## src/rtl/mux_scan_sel_pkg.sv

```systemverilog
// Shared definitions for the scanning channel selector.
package mux_scan_sel_pkg;

   // Selector operating mode as seen on the mode input.
   typedef enum logic {
      MODE_MANUAL = 1'b0,
      MODE_SCAN   = 1'b1
   } mode_e;

endpackage

```

## src/rtl/mux_scan_sel_rr_next_ch.sv

```systemverilog
// Round-robin channel finder: first set bit of mask at or above ptr,
// wrapping from NUM_CH-1 back to 0. Purely combinational.
module rr_next_ch
   import mux_scan_sel_pkg::*;
#(
   parameter int unsigned NUM_CH = 8,
   parameter int unsigned SEL_W  = $clog2(NUM_CH)
)
(
   input  logic [SEL_W-1:0]  i_ptr,
   input  logic [NUM_CH-1:0] i_mask,
   output logic              o_found,
   output logic [SEL_W-1:0]  o_idx
);

   // Rotate-by-ptr, priority-encode, unrotate folded into one upward walk.
   always_comb begin : search
      logic [SEL_W:0] w_pos;
      o_found = 1'b0;
      o_idx   = '0;
      w_pos   = '0;
      for (int unsigned i = 0; i < NUM_CH; i++) begin
         w_pos = {1'b0, i_ptr} + (SEL_W+1)'(i);
         if (w_pos >= (SEL_W+1)'(NUM_CH)) begin
            w_pos = w_pos - (SEL_W+1)'(NUM_CH);
         end
         if (!o_found && i_mask[w_pos[SEL_W-1:0]]) begin
            o_found = 1'b1;
            o_idx   = w_pos[SEL_W-1:0];
         end
      end
   end

endmodule

```

## src/rtl/mux_scan_sel.sv

```systemverilog
// N:1 channel selector with registered valid/ready output stage.
// Manual mode outputs the pointed channel; scan mode round-robins over
// enabled channels starting from the pointer.
module mux_scan_sel
   import mux_scan_sel_pkg::*;
#(
   parameter int unsigned NUM_CH = 8,
   parameter int unsigned DATA_W = 1,
   parameter int unsigned SEL_W  = $clog2(NUM_CH)
)
(
   input  logic                     clk,
   input  logic                     rst_n,
   input  logic [NUM_CH*DATA_W-1:0] i_in,
   input  logic [NUM_CH-1:0]        i_ch_en,
   input  logic                     i_mode,
   input  logic [SEL_W-1:0]         i_sel_in,
   input  logic                     i_sel_load,
   output logic [DATA_W-1:0]        o_out_data,
   output logic [SEL_W-1:0]         o_out_sel,
   output logic                     o_out_valid,
   input  logic                     i_out_ready,
   output logic                     o_sel_err
);

   logic [SEL_W-1:0]  r_ptr;
   logic [DATA_W-1:0] r_data;
   logic [SEL_W-1:0]  r_sel;
   logic              r_valid;
   logic              r_err;

   mode_e             w_mode;
   logic              w_scan_found;
   logic [SEL_W-1:0]  w_scan_idx;
   logic [SEL_W-1:0]  w_cand;
   logic              w_cand_ok;
   logic [DATA_W-1:0] w_cand_data;
   logic              w_slot_free;
   logic              w_load;
   logic              w_sel_ok;
   logic [SEL_W:0]    w_cand_inc;
   logic [SEL_W-1:0]  w_ptr_adv;

   assign w_mode = mode_e'(i_mode);

   rr_next_ch #(
      .NUM_CH (NUM_CH),
      .SEL_W  (SEL_W)
   ) u_rr (
      .i_ptr   (r_ptr),
      .i_mask  (i_ch_en),
      .o_found (w_scan_found),
      .o_idx   (w_scan_idx)
   );

   assign w_cand      = (w_mode == MODE_SCAN) ? w_scan_idx : r_ptr;
   assign w_cand_ok   = (w_mode == MODE_SCAN) ? w_scan_found : i_ch_en[r_ptr];
   assign w_slot_free = !r_valid || i_out_ready;
   assign w_load      = w_slot_free && w_cand_ok;
   assign w_sel_ok    = ({1'b0, i_sel_in} < (SEL_W+1)'(NUM_CH));
   assign w_cand_inc  = {1'b0, w_cand} + (SEL_W+1)'(1);
   assign w_ptr_adv   = (w_cand_inc == (SEL_W+1)'(NUM_CH)) ? '0 : w_cand_inc[SEL_W-1:0];

   // Pick the candidate channel's sample out of the packed input bus.
   always_comb begin : cand_data
      w_cand_data = '0;
      for (int unsigned k = 0; k < NUM_CH; k++) begin
         if (w_cand == SEL_W'(k)) begin
            w_cand_data = i_in[k*DATA_W +: DATA_W];
         end
      end
   end

   // Output register: capture on a free slot, drop valid if nothing to send.
   always_ff @(posedge clk or negedge rst_n) begin
      if (!rst_n) begin
         r_data  <= '0;
         r_sel   <= '0;
         r_valid <= 1'b0;
      end else if (w_load) begin
         r_data  <= w_cand_data;
         r_sel   <= w_cand;
         r_valid <= 1'b1;
      end else if (w_slot_free) begin
         r_valid <= 1'b0;
      end
   end

   // Pointer: a valid host load beats the scan advance; bad loads flag an error.
   always_ff @(posedge clk or negedge rst_n) begin
      if (!rst_n) begin
         r_ptr <= '0;
         r_err <= 1'b0;
      end else begin
         r_err <= i_sel_load && !w_sel_ok;
         if (i_sel_load) begin
            if (w_sel_ok) begin
               r_ptr <= i_sel_in;
            end
         end else if (w_load && (w_mode == MODE_SCAN)) begin
            r_ptr <= w_ptr_adv;
         end
      end
   end

   assign o_out_data  = r_data;
   assign o_out_sel   = r_sel;
   assign o_out_valid = r_valid;
   assign o_sel_err   = r_err;

endmodule

```

## config.mk

```make
export PLATFORM = asap7
export DESIGN_NAME = mux_scan_sel
export DESIGN_NICKNAME = d
export VERILOG_FILES = /design/src/rtl/mux_scan_sel_pkg.sv /design/src/rtl/mux_scan_sel_rr_next_ch.sv /design/src/rtl/mux_scan_sel.sv
export SDC_FILE = /design/constraint.sdc
export NUM_CORES = 1
export LEC_CHECK = 0
export CAP_MARGIN = 20
export CORE_MARGIN = 1
export CORE_UTILIZATION = 55
export CORNER = BC
export DETAILED_ROUTE_END_ITERATION = 6
export DONT_BUFFER_PORTS = 1
export PLACE_DENSITY = 0.73
export SLEW_MARGIN = 20
export SYNTH_ARGS = -nofsm -noshare
export SYNTH_HDL_FRONTEND = slang
export SYNTH_SLANG_ARGS = --single-unit
```

## constraint.sdc

```tcl
# times in ps, capacitances in fF
create_clock -name clk -period 390 [get_ports clk]
set_clock_uncertainty 15 [all_clocks]
set_input_delay 19.5 -clock clk [delete_from_list [all_inputs] [get_ports clk]]
set_output_delay 19.5 -clock clk [all_outputs]
set_load 3 [all_outputs]
```

# Yosys cells after proc, flatten, opt, wreduce, memory -nomap -nowiden

Index checks and enable logic that the tools add are counted.
Widths: inputs -> output; s select.

Add/sub/neg operators: 16
$lt $le $gt $ge: 17
Equality and inequality tests: 8
Multiplexer cells: 57
Reduce and logical (&&, ||, !) cells: 21

Operators by type and width:

| kind                | number |
|---|---|
| $mux 3              | 20 |
| $lt 3x4->1 const B  | 9 |
| $ge 4x4->1 const B  | 7 |
| $mux 1              | 28 |
| $bmux 1 s3          | 9 |
| $sub 3x1->3 const B | 8 |
| $add 3x3->4 const B | 4 |
| $eq 3x3->1 const B  | 4 |
| $logic_and 1x1->1   | 9 |
| $add 3x1->4 const B | 2 |
| $add 3x2->4 const B | 2 |
| $logic_not 1->1     | 8 |
| $eq 3x2->1 const B  | 2 |
| $eq 4x4->1 const B  | 1 |
| $ge 3x4->1 const B  | 1 |
| $reduce_bool 2->1   | 2 |
| $eq 3x1->1 const B  | 1 |
| $logic_not 3->1     | 1 |
| $logic_or 1x1->1    | 1 |

Bits in registers: 8
Input bits: 24
Output and inout bits: 6
Word-level logic and storage cells: 123

# Depth between registers and ports, before layout

Gate-level depths: netlist (run 1).

Depth in word-level cells: 36
Depth in mapped cells: 13
Depth with buffers taken out: 10

# By module

A second synthesis (run 1) with hierarchy kept.

Cell total of the unflattened synthesis: 198
Area total of the unflattened synthesis: 21.812 um2

By module, submodules not included:

| module       | times used | cells each | area an instance (um2) | sequential area each (um2) |
|---|---|---|---|---|
| rr_next_ch   | 1          | 115        | 11.620                 | 0.000 |
| mux_scan_sel | 1          | 83         | 10.191                 | 3.033 |

# Worst setup path after synthesis (run 1)

Ideal clock, no wire load.

Kind: flip-flop to flip-flop
Start point: register r_ptr[0]
End point: register r_data, in the netlist o_out_data
Setup time: 14.7 ps
Data arrival time: 307.7 ps
Data required time: 360.3 ps
Slack: 52.6 ps
Cell stages (with the launch flop): 12
Path buffers: 1
Clock period less this slack: 337.4 ps
Cells stage by stage: DFFASRHQNx1 > INVx2 > BUFx2 > NAND2x1 > OA22x2 > AOI211x1 > OA211x2 > AO221x2 > NAND2x2 > AND5x1 > AO21x2 > OA31x2

Longest elaborated chain between the ends: 36
Elaborated cells between the ends (all ways): 98
Those cells by class: 15 x add/sub; 8 x order compare; 7 x eq/ne; 52 x mux; 16 x reduce/logical

RTL lines:

| element                                                              | line                | RTL |
|---|---|---|
| start, declared                                                      | mux_scan_sel.sv:26  | `logic [SEL_W-1:0] r_ptr;` |
| start signal, assigned                                               | mux_scan_sel.sv:98  | `r_ptr <= i_sel_in;` |
| start signal, assigned                                               | mux_scan_sel.sv:101 | `r_ptr <= w_ptr_adv;` |
| parallel branches: the longest is 36 deep, another holds $add 3x1->4 | n/a                 |  |
| end signal, assigned                                                 | mux_scan_sel.sv:81  | `r_data <= w_cand_data;` |
| end, declared                                                        | mux_scan_sel.sv:27  | `logic [DATA_W-1:0] r_data;` |

Several ways; the timed one is not identified. The select of a mux whose other input is x is not followed.
A chain may end at the register's enable or synchronous reset.

# Worst setup path after layout (run 1)

Start point: register r_ptr[1]
End point: register r_ptr[2]

Longest elaborated chain between the ends: 32
Elaborated cells between the ends (all ways): 89
Those cells by class: 16 x add/sub; 8 x order compare; 1 x eq/ne; 47 x mux; 17 x reduce/logical

RTL lines:

| element |
|---|
| parallel branches: the longest is 32 deep, another holds $add 3x1->4 |

Several ways; the timed one is not identified. The select of a mux whose other input is x is not followed.

==> impl_metrics.yaml, run 1 <==
run_status:
  status: "finished clean"
final_layout:
  areaGrowthSynthToFinish_pct: 9.28
  antennaDiodeCount: 0
  layout.nets: 256
  nFillCells: 232
  final_util_pct: 62.6
  final_layout_size_suffix_gt1_share_pct: 37.8
timing:
  max_freq_mhz: 2730
  hold_viol_final: 0
  finalSetupTns_ps: 0
  finalSetupViolCount: 0
  maxSlewViolCount: 0
  period_minus_slack_ps: 366
  relSlewSlack_pct: 79.0
  tightest_slew_ps: 67.1
  timing.final.ws_setup_ps: 24.4
  fin_crit_sh_pct: 93.8
  rsz0062_at_grt: "false"
synth:
  synth.most_common_cell: "NAND2x1"
  synth_area_leader_cell: "DFFASRHQNx1"
  avgSynthCellArea_um2: 0.116
  ys.flop_type: "DFFASRHQNx1"
  synthArstFlopShare_pct: 100
  ys_top_cells_by_count: "NAND2x1 (26), INVx1 (19), OA211x2 (19)"
  yosysWarnings: 1
  yosys.area.top_type_share_pct: 12.3
  netlist_area_um2: 24.7
  synthesis.instances: 212
  synth_area_leaders: "DFFASRHQNx1 (12%), NAND2x1 (9.2%), OA211x2 (9.0%)"
  synth_cell_type_count: 43
  ys_ff_latch: 8
  ys_seq_area_share_pct: 12.3
place:
  place_ws_ps: 29.8
  numPortBuffers: 0
  dpl.hpwl_um: 427
  routabilityCongestion: 0.525
clock_tree:
  clockBufferDepth: 2
  cts_max_level: 1
  clk_pin_slew_ps: 11
  clock_sinks: 8
  insertion_delay_ps: 28
  cts-root-buf: "BUFx2"
  cts_tree: "built"
  numCtsBuffers: 3
  cts_setup_buffers: 0
routing:
  num_vias: 2098
  wl_m2_um: 189
  avgViaCountPerCell: 7.55
  drtAntennaViolNets: 0
  drc: 0
  finalWirelength_um: 533
  first_pass_iters: 2
  wl_m4_um: 67
  wl_m3_um: 258
  drtIter0Drc: 58
  wire_per_inst_um: 1.92
power:
  powerDensity_nw_per_um2: 14600
  power.leakage_nw: 15.0
  vdd_ir_drop_max_mv: 2.56
global_routing:
  grt_pass1_vias: 1916
  grt_pass1_wl_um: 868
  grt_max_degree: 35
  grt_overflow: 0
  track_usage_pct: 8.63
run:
  drv_cap: 0
floorplanning:
  io_pins: 30
  die_w_um: 8.70
  dieHeight_um: 8.70
  rows: 24
  core_area_um2: 43.0
  start_util_pct: 57.3
  die-area_um2: 75.6
setup_path:
  cp.arrival_ps: 366
  cp-end-kind: "flop"
  path_class: "flop to flop"
  critical_path.max_fanout: 34
  startpoint_type: "flop"
  cp.required_ps: 390
worst_hold_path:
  worstHoldPathType: "input pin to flop"
-- worst paths after layout --
| check | from | endpoint | slack (ps) | depth (start not counted) |
|---|---|---|---|---|
| max | r_ptr[1] | r_ptr[2] | 24 | 12 |
| min | i_out_ready | o_out_sel[0] | 0.7 | 2 |
| max reg2reg | r_ptr[1] | r_ptr[2] | 24 | 12 |
| min reg2reg | o_out_sel[1] | o_out_sel[1] | 35 | 2 |
| max in group asynchronous | rst_n | r_ptr[1] | 339 | 4 |
| min in group asynchronous | rst_n | o_out_data | 8 | 4 |
-- cell families (layout without fill, tap and decap cells) --
family	count (synthesis)	count (layout)	synth area share, %
xor+xnor	8	8	5.26
other cells	2	9	0.355
simple gates	85	85	33.1
compound gates	78	78	40.9
flops	8	8	12.3
buf+inv	31	42	8.10
-- placed cells by master, fill, tap and decap left out, drive strengths merged, types with 3 or more instances in the layout --
master,synthesis,routed
OA22,6,6
OA211,19,19
TIEHI,1,8
AND3,10,10
AO211,4,4
AOI21,4,4
DFFASRHQN,8,8
INV,21,21
OA21,7,7
NOR3,6,6
XNOR2,7,7
AO21,16,16
NAND2,27,27
AND5,4,4
OAI21,5,5
OR2,5,5
AND2,10,10
AO221,5,5
NOR2,7,7
OR3,13,13
AOI221,3,3
BUF,10,21
AOI211,3,3
-- through the flow --
stage / cells / instance area (µm²) / hold WS, ps / total power, mW
after global routing: 278 / 26.9 / 1.03 / 0.407
after global placement: 260 / 25.6 / -12.2 / 0.360
after detailed placement: 260 / 25.6 / -12.3 / 0.364
after CTS: 277 / 26.9 / 0.287 / 0.391
final: 278 / 26.9 / 0.740 / 0.393
after floorplan: 219 / 25.0 / -12.4 / 0.344
-- power breakdown --
part	switching [mW]	total, mW	internal (mW)
Clock	0.0109	0.0212	0.0103
Sequential	0.00672	0.0516	0.0449
Combinational	0.177	0.320	0.144
-- critical path, cell delays in order (launching register included) --
cell and delay, ps:
DFFASRHQNx1 42, BUFx6f 23, NAND2x1 19, OA211x2 29
OR3x1 26, AND4x1 40, AND3x1 28, AND5x1 34
OAI21x1 15, AO21x1 25, XNOR2x1 19, AOI221x1 11
BUFx2 14
-- timing repair --
item,CTS,global route
endpoints found under the setup margin,0,0
hold buffers,14,1
endpoints found under the hold margin,12,1
gates resized for setup,0,0
-- layer usage --
layer,vias to the layer above,track usage [%],share of wire [%]
M4,18,1.51,13
M1,808,-,-
M2,1122,20.5,35
M5,0,1.87,3.4
M3,150,17.6,48
M7,-,0,0
M6,0,0,0
-- cell type report --
class,count,area [µm²],area share [%]
clock buffer,3,0.219,0.812
inverter,21,0.948,3.52
multi-input combinational,171,19.5,72.5
sequential,8,3.03,11.3
tap,48,1.40,5.19
tie,9,0.394,1.46
timing repair buffer,18,1.41,5.25
-- flip-flops by register name (all words and copies together), names as in the netlist --
register,flops
o_out_data,1
o_out_sel,3
o_out_valid,1
r_ptr,3
No activity file was read; power rests on OpenSTA's default activity.
==> run 2, diff against run 1 <==
--- a/config.mk
+++ b/config.mk
@@ -7,11 +7,10 @@
 export LEC_CHECK = 0
 export CAP_MARGIN = 20
 export CORE_MARGIN = 1
-export CORE_UTILIZATION = 55
+export CORE_UTILIZATION = 45
 export CORNER = BC
 export DETAILED_ROUTE_END_ITERATION = 6
 export DONT_BUFFER_PORTS = 1
-export PLACE_DENSITY = 0.73
 export SLEW_MARGIN = 20
 export SYNTH_ARGS = -nofsm -noshare
 export SYNTH_HDL_FRONTEND = slang
==> run 2 against run 1 <==
Effect of this change:
- sequential share of layout area fell by 0.079 points
- combinational power barely moved
- via count fell by 0.71%
- maximum frequency rose by 0.85%
- setup slack improved by 3.1 ps
- non-clock buffer count did not move
- die area rose by 17%
- register-to-register slack improved by 3 ps
- wire length fell by 2.1%
- flip-flop and latch count did not move
- critical path depth did not move
- clock power barely moved
==> impl_metrics.yaml, run 2 (synthesis results as in run 1) <==
timing:
  finalSetupViolCount: 0
  fin_crit_sh_pct: 93.0
  maxSlewViolCount: 0
  rsz0062_at_grt: "false"
  relSlewSlack_pct: 78.5
  finalSetupTns_ps: 0
  tightest_slew_ps: 68.9
  period_minus_slack_ps: 363
  hold_viol_final: 0
  max_freq_mhz: 2760
final_layout:
  multiInputGateArea_um2: 19.5
  antennaDiodeCount: 0
  final_cell_mix: "NAND2x1 (26), INVx1 (19), OA211x2 (19), BUFx2 (17), AO21x1 (14)"
  final_layout_size_suffix_gt1_share_pct: 37.8
  final_util_pct: 50.7
  nFillCells: 311
  areaGrowthSynthToFinish_pct: 10.1
  seq_area_um2: 3.03
  layout.nets: 256
  final_common_cell: "NAND2x1"
floorplanning:
  die_w_um: 9.40
  start_util_pct: 46.1
  dieHeight_um: 9.40
  rows: 27
  core_area_um2: 53.5
  die-area_um2: 88.4
  io_pins: 30
global_routing:
  track_usage_pct: 7.37
  grt_pass1_wl_um: 850
  grt_pass1_vias: 1915
  grt_overflow: 0
  grt_max_degree: 35
setup_path:
  critical_path.max_fanout: 34
  crit_family: "simple AND/OR/NAND/NOR gates"
  cp-end-kind: "flop"
  cp.arrival_ps: 363
  crit_start: "r_ptr[1]"
  critical_path_buf_inv_count: 2
  cpPeakStageDelay_ps: 42
  r2r_start: "r_ptr[1]"
  path_cells: "BUFx6f, NAND2x1, OA211x2, OR3x1, AND4x1, AND3x1, AND5x1, OAI21x1, AO21x1, XNOR2x1, AOI221x1, BUFx2"
  startpoint_type: "flop"
  slowest_stage: "DFFASRHQNx1"
  cp.required_ps: 390
  path_class: "flop to flop"
clock_tree:
  cts_max_level: 1
  clk_pin_slew_ps: 12
  clockBufferDepth: 2
  cts-root-buf: "BUFx2"
  clock_sinks: 8
  cts_tree: "built"
  cts_resized: 0
  cts_hold_buf: 14
  cts_setup_buffers: 0
  insertion_delay_ps: 27
  numCtsBuffers: 3
routing:
  avgViaCountPerCell: 7.33
  drtAntennaViolNets: 0
  drc: 0
  wire_per_inst_um: 1.84
  first_pass_iters: 4
  num_vias: 2083
  finalWirelength_um: 522
  drtIter0Drc: 50
worst_hold_path:
  min-delay-start: "i_out_ready"
  worstHoldPathType: "input pin to flop"
place:
  routabilityCongestion: 0.550
  numPortBuffers: 0
  dpl.hpwl_um: 414
power:
  vdd_ir_drop_max_mv: 2.01
  power.leakage_nw: 15.0
  powerDensity_nw_per_um2: 14400
run:
  drv_cap: 0
run_status:
  status: "finished clean"
## run 2: changes by cell type in the layout (fill, tap and decap cells not counted)
cell,delta
BUFx2,-1
BUFx3,+1
## run 2: layer usage
layer	global-route usage, %	part of all wire [%]	wire (µm)
M6	0	0	0
M3	14.9	49	254
M5	1.31	3.8	20
M7	0	0	0
M2	17.4	38	199
M4	1.82	9.2	48
## run 2: report_power, final
| part | total, mW | switching, mW | internal [mW] |
|---|---|---|---|
| logic | 0.320 | 0.175 | 0.144 |
| registers | 0.0509 | 0.00600 | 0.0449 |
| clock network | 0.0209 | 0.0106 | 0.0103 |
| total | 0.391 | 0.192 | 0.200 |
## run 2: final cells by class
class                   count  area share (%)
clock buffers               3           0.806
tie cells                   9            1.45
inverters                  21            3.49
flip-flops and latches      8            11.2
repair buffers             18            5.27
multi-input cells         171            72.0
well taps                  54            5.80
## run 2: per-stage QoR
stage | power [mW] | worst slack, ps | instances | hold WS (ps) | cell area (µm²)
floorplan | 0.344 | 52.6 | 219 | -12.4 | 25.0
global placement | 0.365 | 43.4 | 267 | -12.3 | 25.9
detailed placement | 0.363 | 39.7 | 267 | -12.3 | 25.9
CTS | 0.390 | 32.3 | 284 | 0.460 | 27.1
global route | 0.407 | 19.1 | 284 | 0.415 | 27.1
finish | 0.391 | 27.4 | 284 | 0.566 | 27.1
## run 2: final timing paths
kind                                      to  cells past startpoint  slack (ps)
worst min register to register  o_out_sel[1]                      2          35
max in group asynchronous           r_ptr[1]                      4         340
worst min-delay path            o_out_sel[0]                      2         0.6
worst max register to register      r_ptr[2]                     12          27
min in group asynchronous       o_out_sel[1]                      4           7
worst max-delay path                r_ptr[2]                     12          27
## run 2: worst reg2reg max path, stage delays in order, from the launching register on
cell and delay, ps:
DFFASRHQNx1 42, BUFx6f 22, NAND2x1 30, OA211x2 28, OR3x1 26, AND4x1 39, AND3x1 29, AND5x1 34
OAI21x1 15, AO21x1 24, XNOR2x1 18, AOI221x1 12, BUFx2 15
==> run 3, diff against run 2 <==
--- a/config.mk
+++ b/config.mk
@@ -5,6 +5,7 @@
 export SDC_FILE = /design/constraint.sdc
 export NUM_CORES = 1
 export LEC_CHECK = 0
+export ABC_AREA = 1
 export CAP_MARGIN = 20
 export CORE_MARGIN = 1
 export CORE_UTILIZATION = 45
==> run 3 against run 2 <==
Effect of this change:
- non-clock buffer count rose by 4
- combinational power rose by 58%
- sequential share of layout area fell by 1.5 points
- highest routed layer unchanged
- critical endpoint is now o_out_data
- power rose by 49%
- area after synthesis rose by 18%
- critical path type unchanged
- count of clock-buffer cells in the layout did not move
- global-route usage fell by 0.63 points
- largest power group unchanged
==> impl_metrics.yaml, run 3 <==
global_routing:
  grt_pass1_wl_um: 890
  grt_max_degree: 23
  grt_pass1_vias: 1989
  grt_overflow: 0
  track_usage_pct: 6.74
timing:
  max_freq_mhz: 2740
  finalSetupTns_ps: 0
  maxSlewViolCount: 0
  rsz0062_at_grt: "false"
  relSlewSlack_pct: 70.9
  period_minus_slack_ps: 365
  fin_crit_sh_pct: 93.6
  finalSetupViolCount: 0
  tightest_slew_ps: 93.2
  hold_viol_final: 0
routing:
  drc: 0
  drtIter0Drc: 21
  finalWirelength_um: 525
  num_vias: 2071
  wire_per_inst_um: 1.56
  drtAntennaViolNets: 0
  wl_m4_um: 29
  avgViaCountPerCell: 6.16
  first_pass_iters: 2
  wl_m2_um: 218
  wl_m3_um: 252
power:
  power.leakage_nw: 17.7
  powerDensity_nw_per_um2: 18600
  vdd_ir_drop_max_mv: 4.28
  power_mw: 0.583
final_layout:
  seq_area_um2: 3.03
  nFillCells: 352
  areaGrowthSynthToFinish_pct: 7.49
  layout.nets: 304
  antennaDiodeCount: 0
  multiInputGateArea_um2: 22.5
  final_cells: 336
  final_common_cell: "NOR2x1"
  final_cell_mix: "NOR2x1 (38), INVx1 (31), OAI21x1 (30), NAND2x1 (30), AOI21x1 (28)"
  final_layout_size_suffix_gt1_share_pct: 28.1
place:
  dp.cells: 315
  routabilityCongestion: 0.550
  dpl.hpwl_um: 443
  numPortBuffers: 0
clock_tree:
  clk_pin_slew_ps: 11
  numCtsBuffers: 3
  cts_setup_buffers: 0
  cts_tree: "built"
  cts_hold_buf: 18
  cts_resized: 0
  clock_sinks: 8
  clockBufferDepth: 2
  cts_max_level: 1
  insertion_delay_ps: 27
  cts-root-buf: "BUFx2"
synth:
  netlist_area_um2: 29.2
  avgSynthCellArea_um2: 0.113
  synthArstFlopShare_pct: 100
  ys_seq_area_share_pct: 10.4
  yosys.area.top_type_share_pct: 12.0
  synth_area_leaders: "OAI21x1 (12%), NOR2x1 (11%), AOI21x1 (11%)"
  ys.flop_type: "DFFASRHQNx1"
  ys_top_cells_by_count: "NOR2x1 (38), INVx1 (31), NAND2x1 (30), OAI21x1 (30), AOI21x1 (28)"
  synth_cell_type_count: 34
  synth_area_leader_cell: "OAI21x1"
  ys_ff_latch: 8
  synthesis.instances: 258
  yosysWarnings: 1
  synth.most_common_cell: "NOR2x1"
setup_path:
  crit_start: "r_ptr[0]"
  critical_path.max_fanout: 11
  path_class: "flop to flop"
  startpoint_type: "flop"
  cp.required_ps: 389
  cp-end-kind: "flop"
  cp.arrival_ps: 365
  r2r_start: "r_ptr[0]"
floorplanning:
  core_area_um2: 62.6
  die_w_um: 10.1
  rows: 29
  io_pins: 30
  start_util_pct: 46.6
  dieHeight_um: 10.1
  die-area_um2: 101
run:
  drv_cap: 0
worst_hold_path:
  min-delay-start: "i_sel_load"
  worstHoldPathType: "input pin to flop"
run_status:
  status: "finished clean"
run 3: changes by cell type after synthesis, moves of 7 or more:
cell,change
OAI21x1,+25
AND3x1,-7
NAND3x1,+8
OR3x1,-13
NOR2x1,+31
INVx1,+12
OA211x2,-19
NAND2x2,+7
NOR2x2,+10
AO21x1,-7
AOI21x1,+24
run 3: cell families after synthesis:
| logic type | share of synthesized area (%) |
|---|---|
| flops | 10.4 |
| simple gates | 44.8 |
| other cells | 0.300 |
| buf+inv | 12.1 |
| compound gates | 29.0 |
| xor+xnor | 3.35 |
run 3: stage by stage:
| step | hold slack [ps] | instance area, µm² | utilization [%] | worst slack [ps] |
|---|---|---|---|---|
| after floorplan | -12.4 | 29.5 | - | 76.0 |
| after global placement | -12.2 | 29.8 | 47.7 | 36.6 |
| after detailed placement | -12.2 | 29.8 | 47.7 | 37.1 |
| after CTS | 0.276 | 31.4 | 50.1 | 25.5 |
| after global routing | 1.24 | 31.4 | 50.1 | 12.5 |
| final | 0.833 | 31.4 | 50.1 | 24.8 |
run 3: report_power, final:
group / switching (mW) / total, mW / internal, mW
Sequential: 0.0104 / 0.0566 / 0.0462
Combinational: 0.334 / 0.506 / 0.173
Clock: 0.0101 / 0.0204 / 0.0103
run 3: layout make-up:
type / count / share of cell area (%)
Tie cell: 9 / 1.26
Clock buffer: 3 / 0.697
Tap cell: 58 / 5.39
Sequential cell: 8 / 9.67
Timing Repair Buffer: 22 / 5.49
Inverter: 37 / 5.72
Multi-Input combinational cell: 199 / 71.8
run 3: path summary, 6_finish.rpt:
check / to / slack (ps) / cells after the start
max: o_out_data / 25 / 17
min: r_ptr[0] / 0.8 / 4
max reg2reg: o_out_data / 25 / 17
min reg2reg: o_out_sel[2] / 38 / 2
max in group asynchronous: r_ptr[1] / 338 / 4
min in group asynchronous: o_out_sel[0] / 10 / 4
run 3: per-layer routing:
| metal | part of all wire, % | vias to the layer above | GRT usage, % |
|---|---|---|---|
| M1 | - | 846 | - |
| M2 | 42 | 1128 | 15.8 |
| M4 | 5.5 | 24 | 1.39 |
| M3 | 48 | 73 | 13.4 |
| M5 | 4.6 | 0 | 1.96 |
| M7 | 0 | - | 0 |
| M6 | 0 | 0 | 0 |
run 3: worst max-delay path, stage by stage, from the launching register on:
cell	delay [ps]
DFFASRHQNx1	45
BUFx3	23
XOR2x1	51
OAI21x1	23
NAND2x1	21
NOR2x1	18
NOR2x2	15
INVx1	12
NOR2x2	14
NAND2x2	9
NOR2x1	9
NOR2x1	12
AOI21x1	21
NOR2x1	14
OAI21x1	12
NOR2x1	9
AOI21x1	9
BUFx2	14
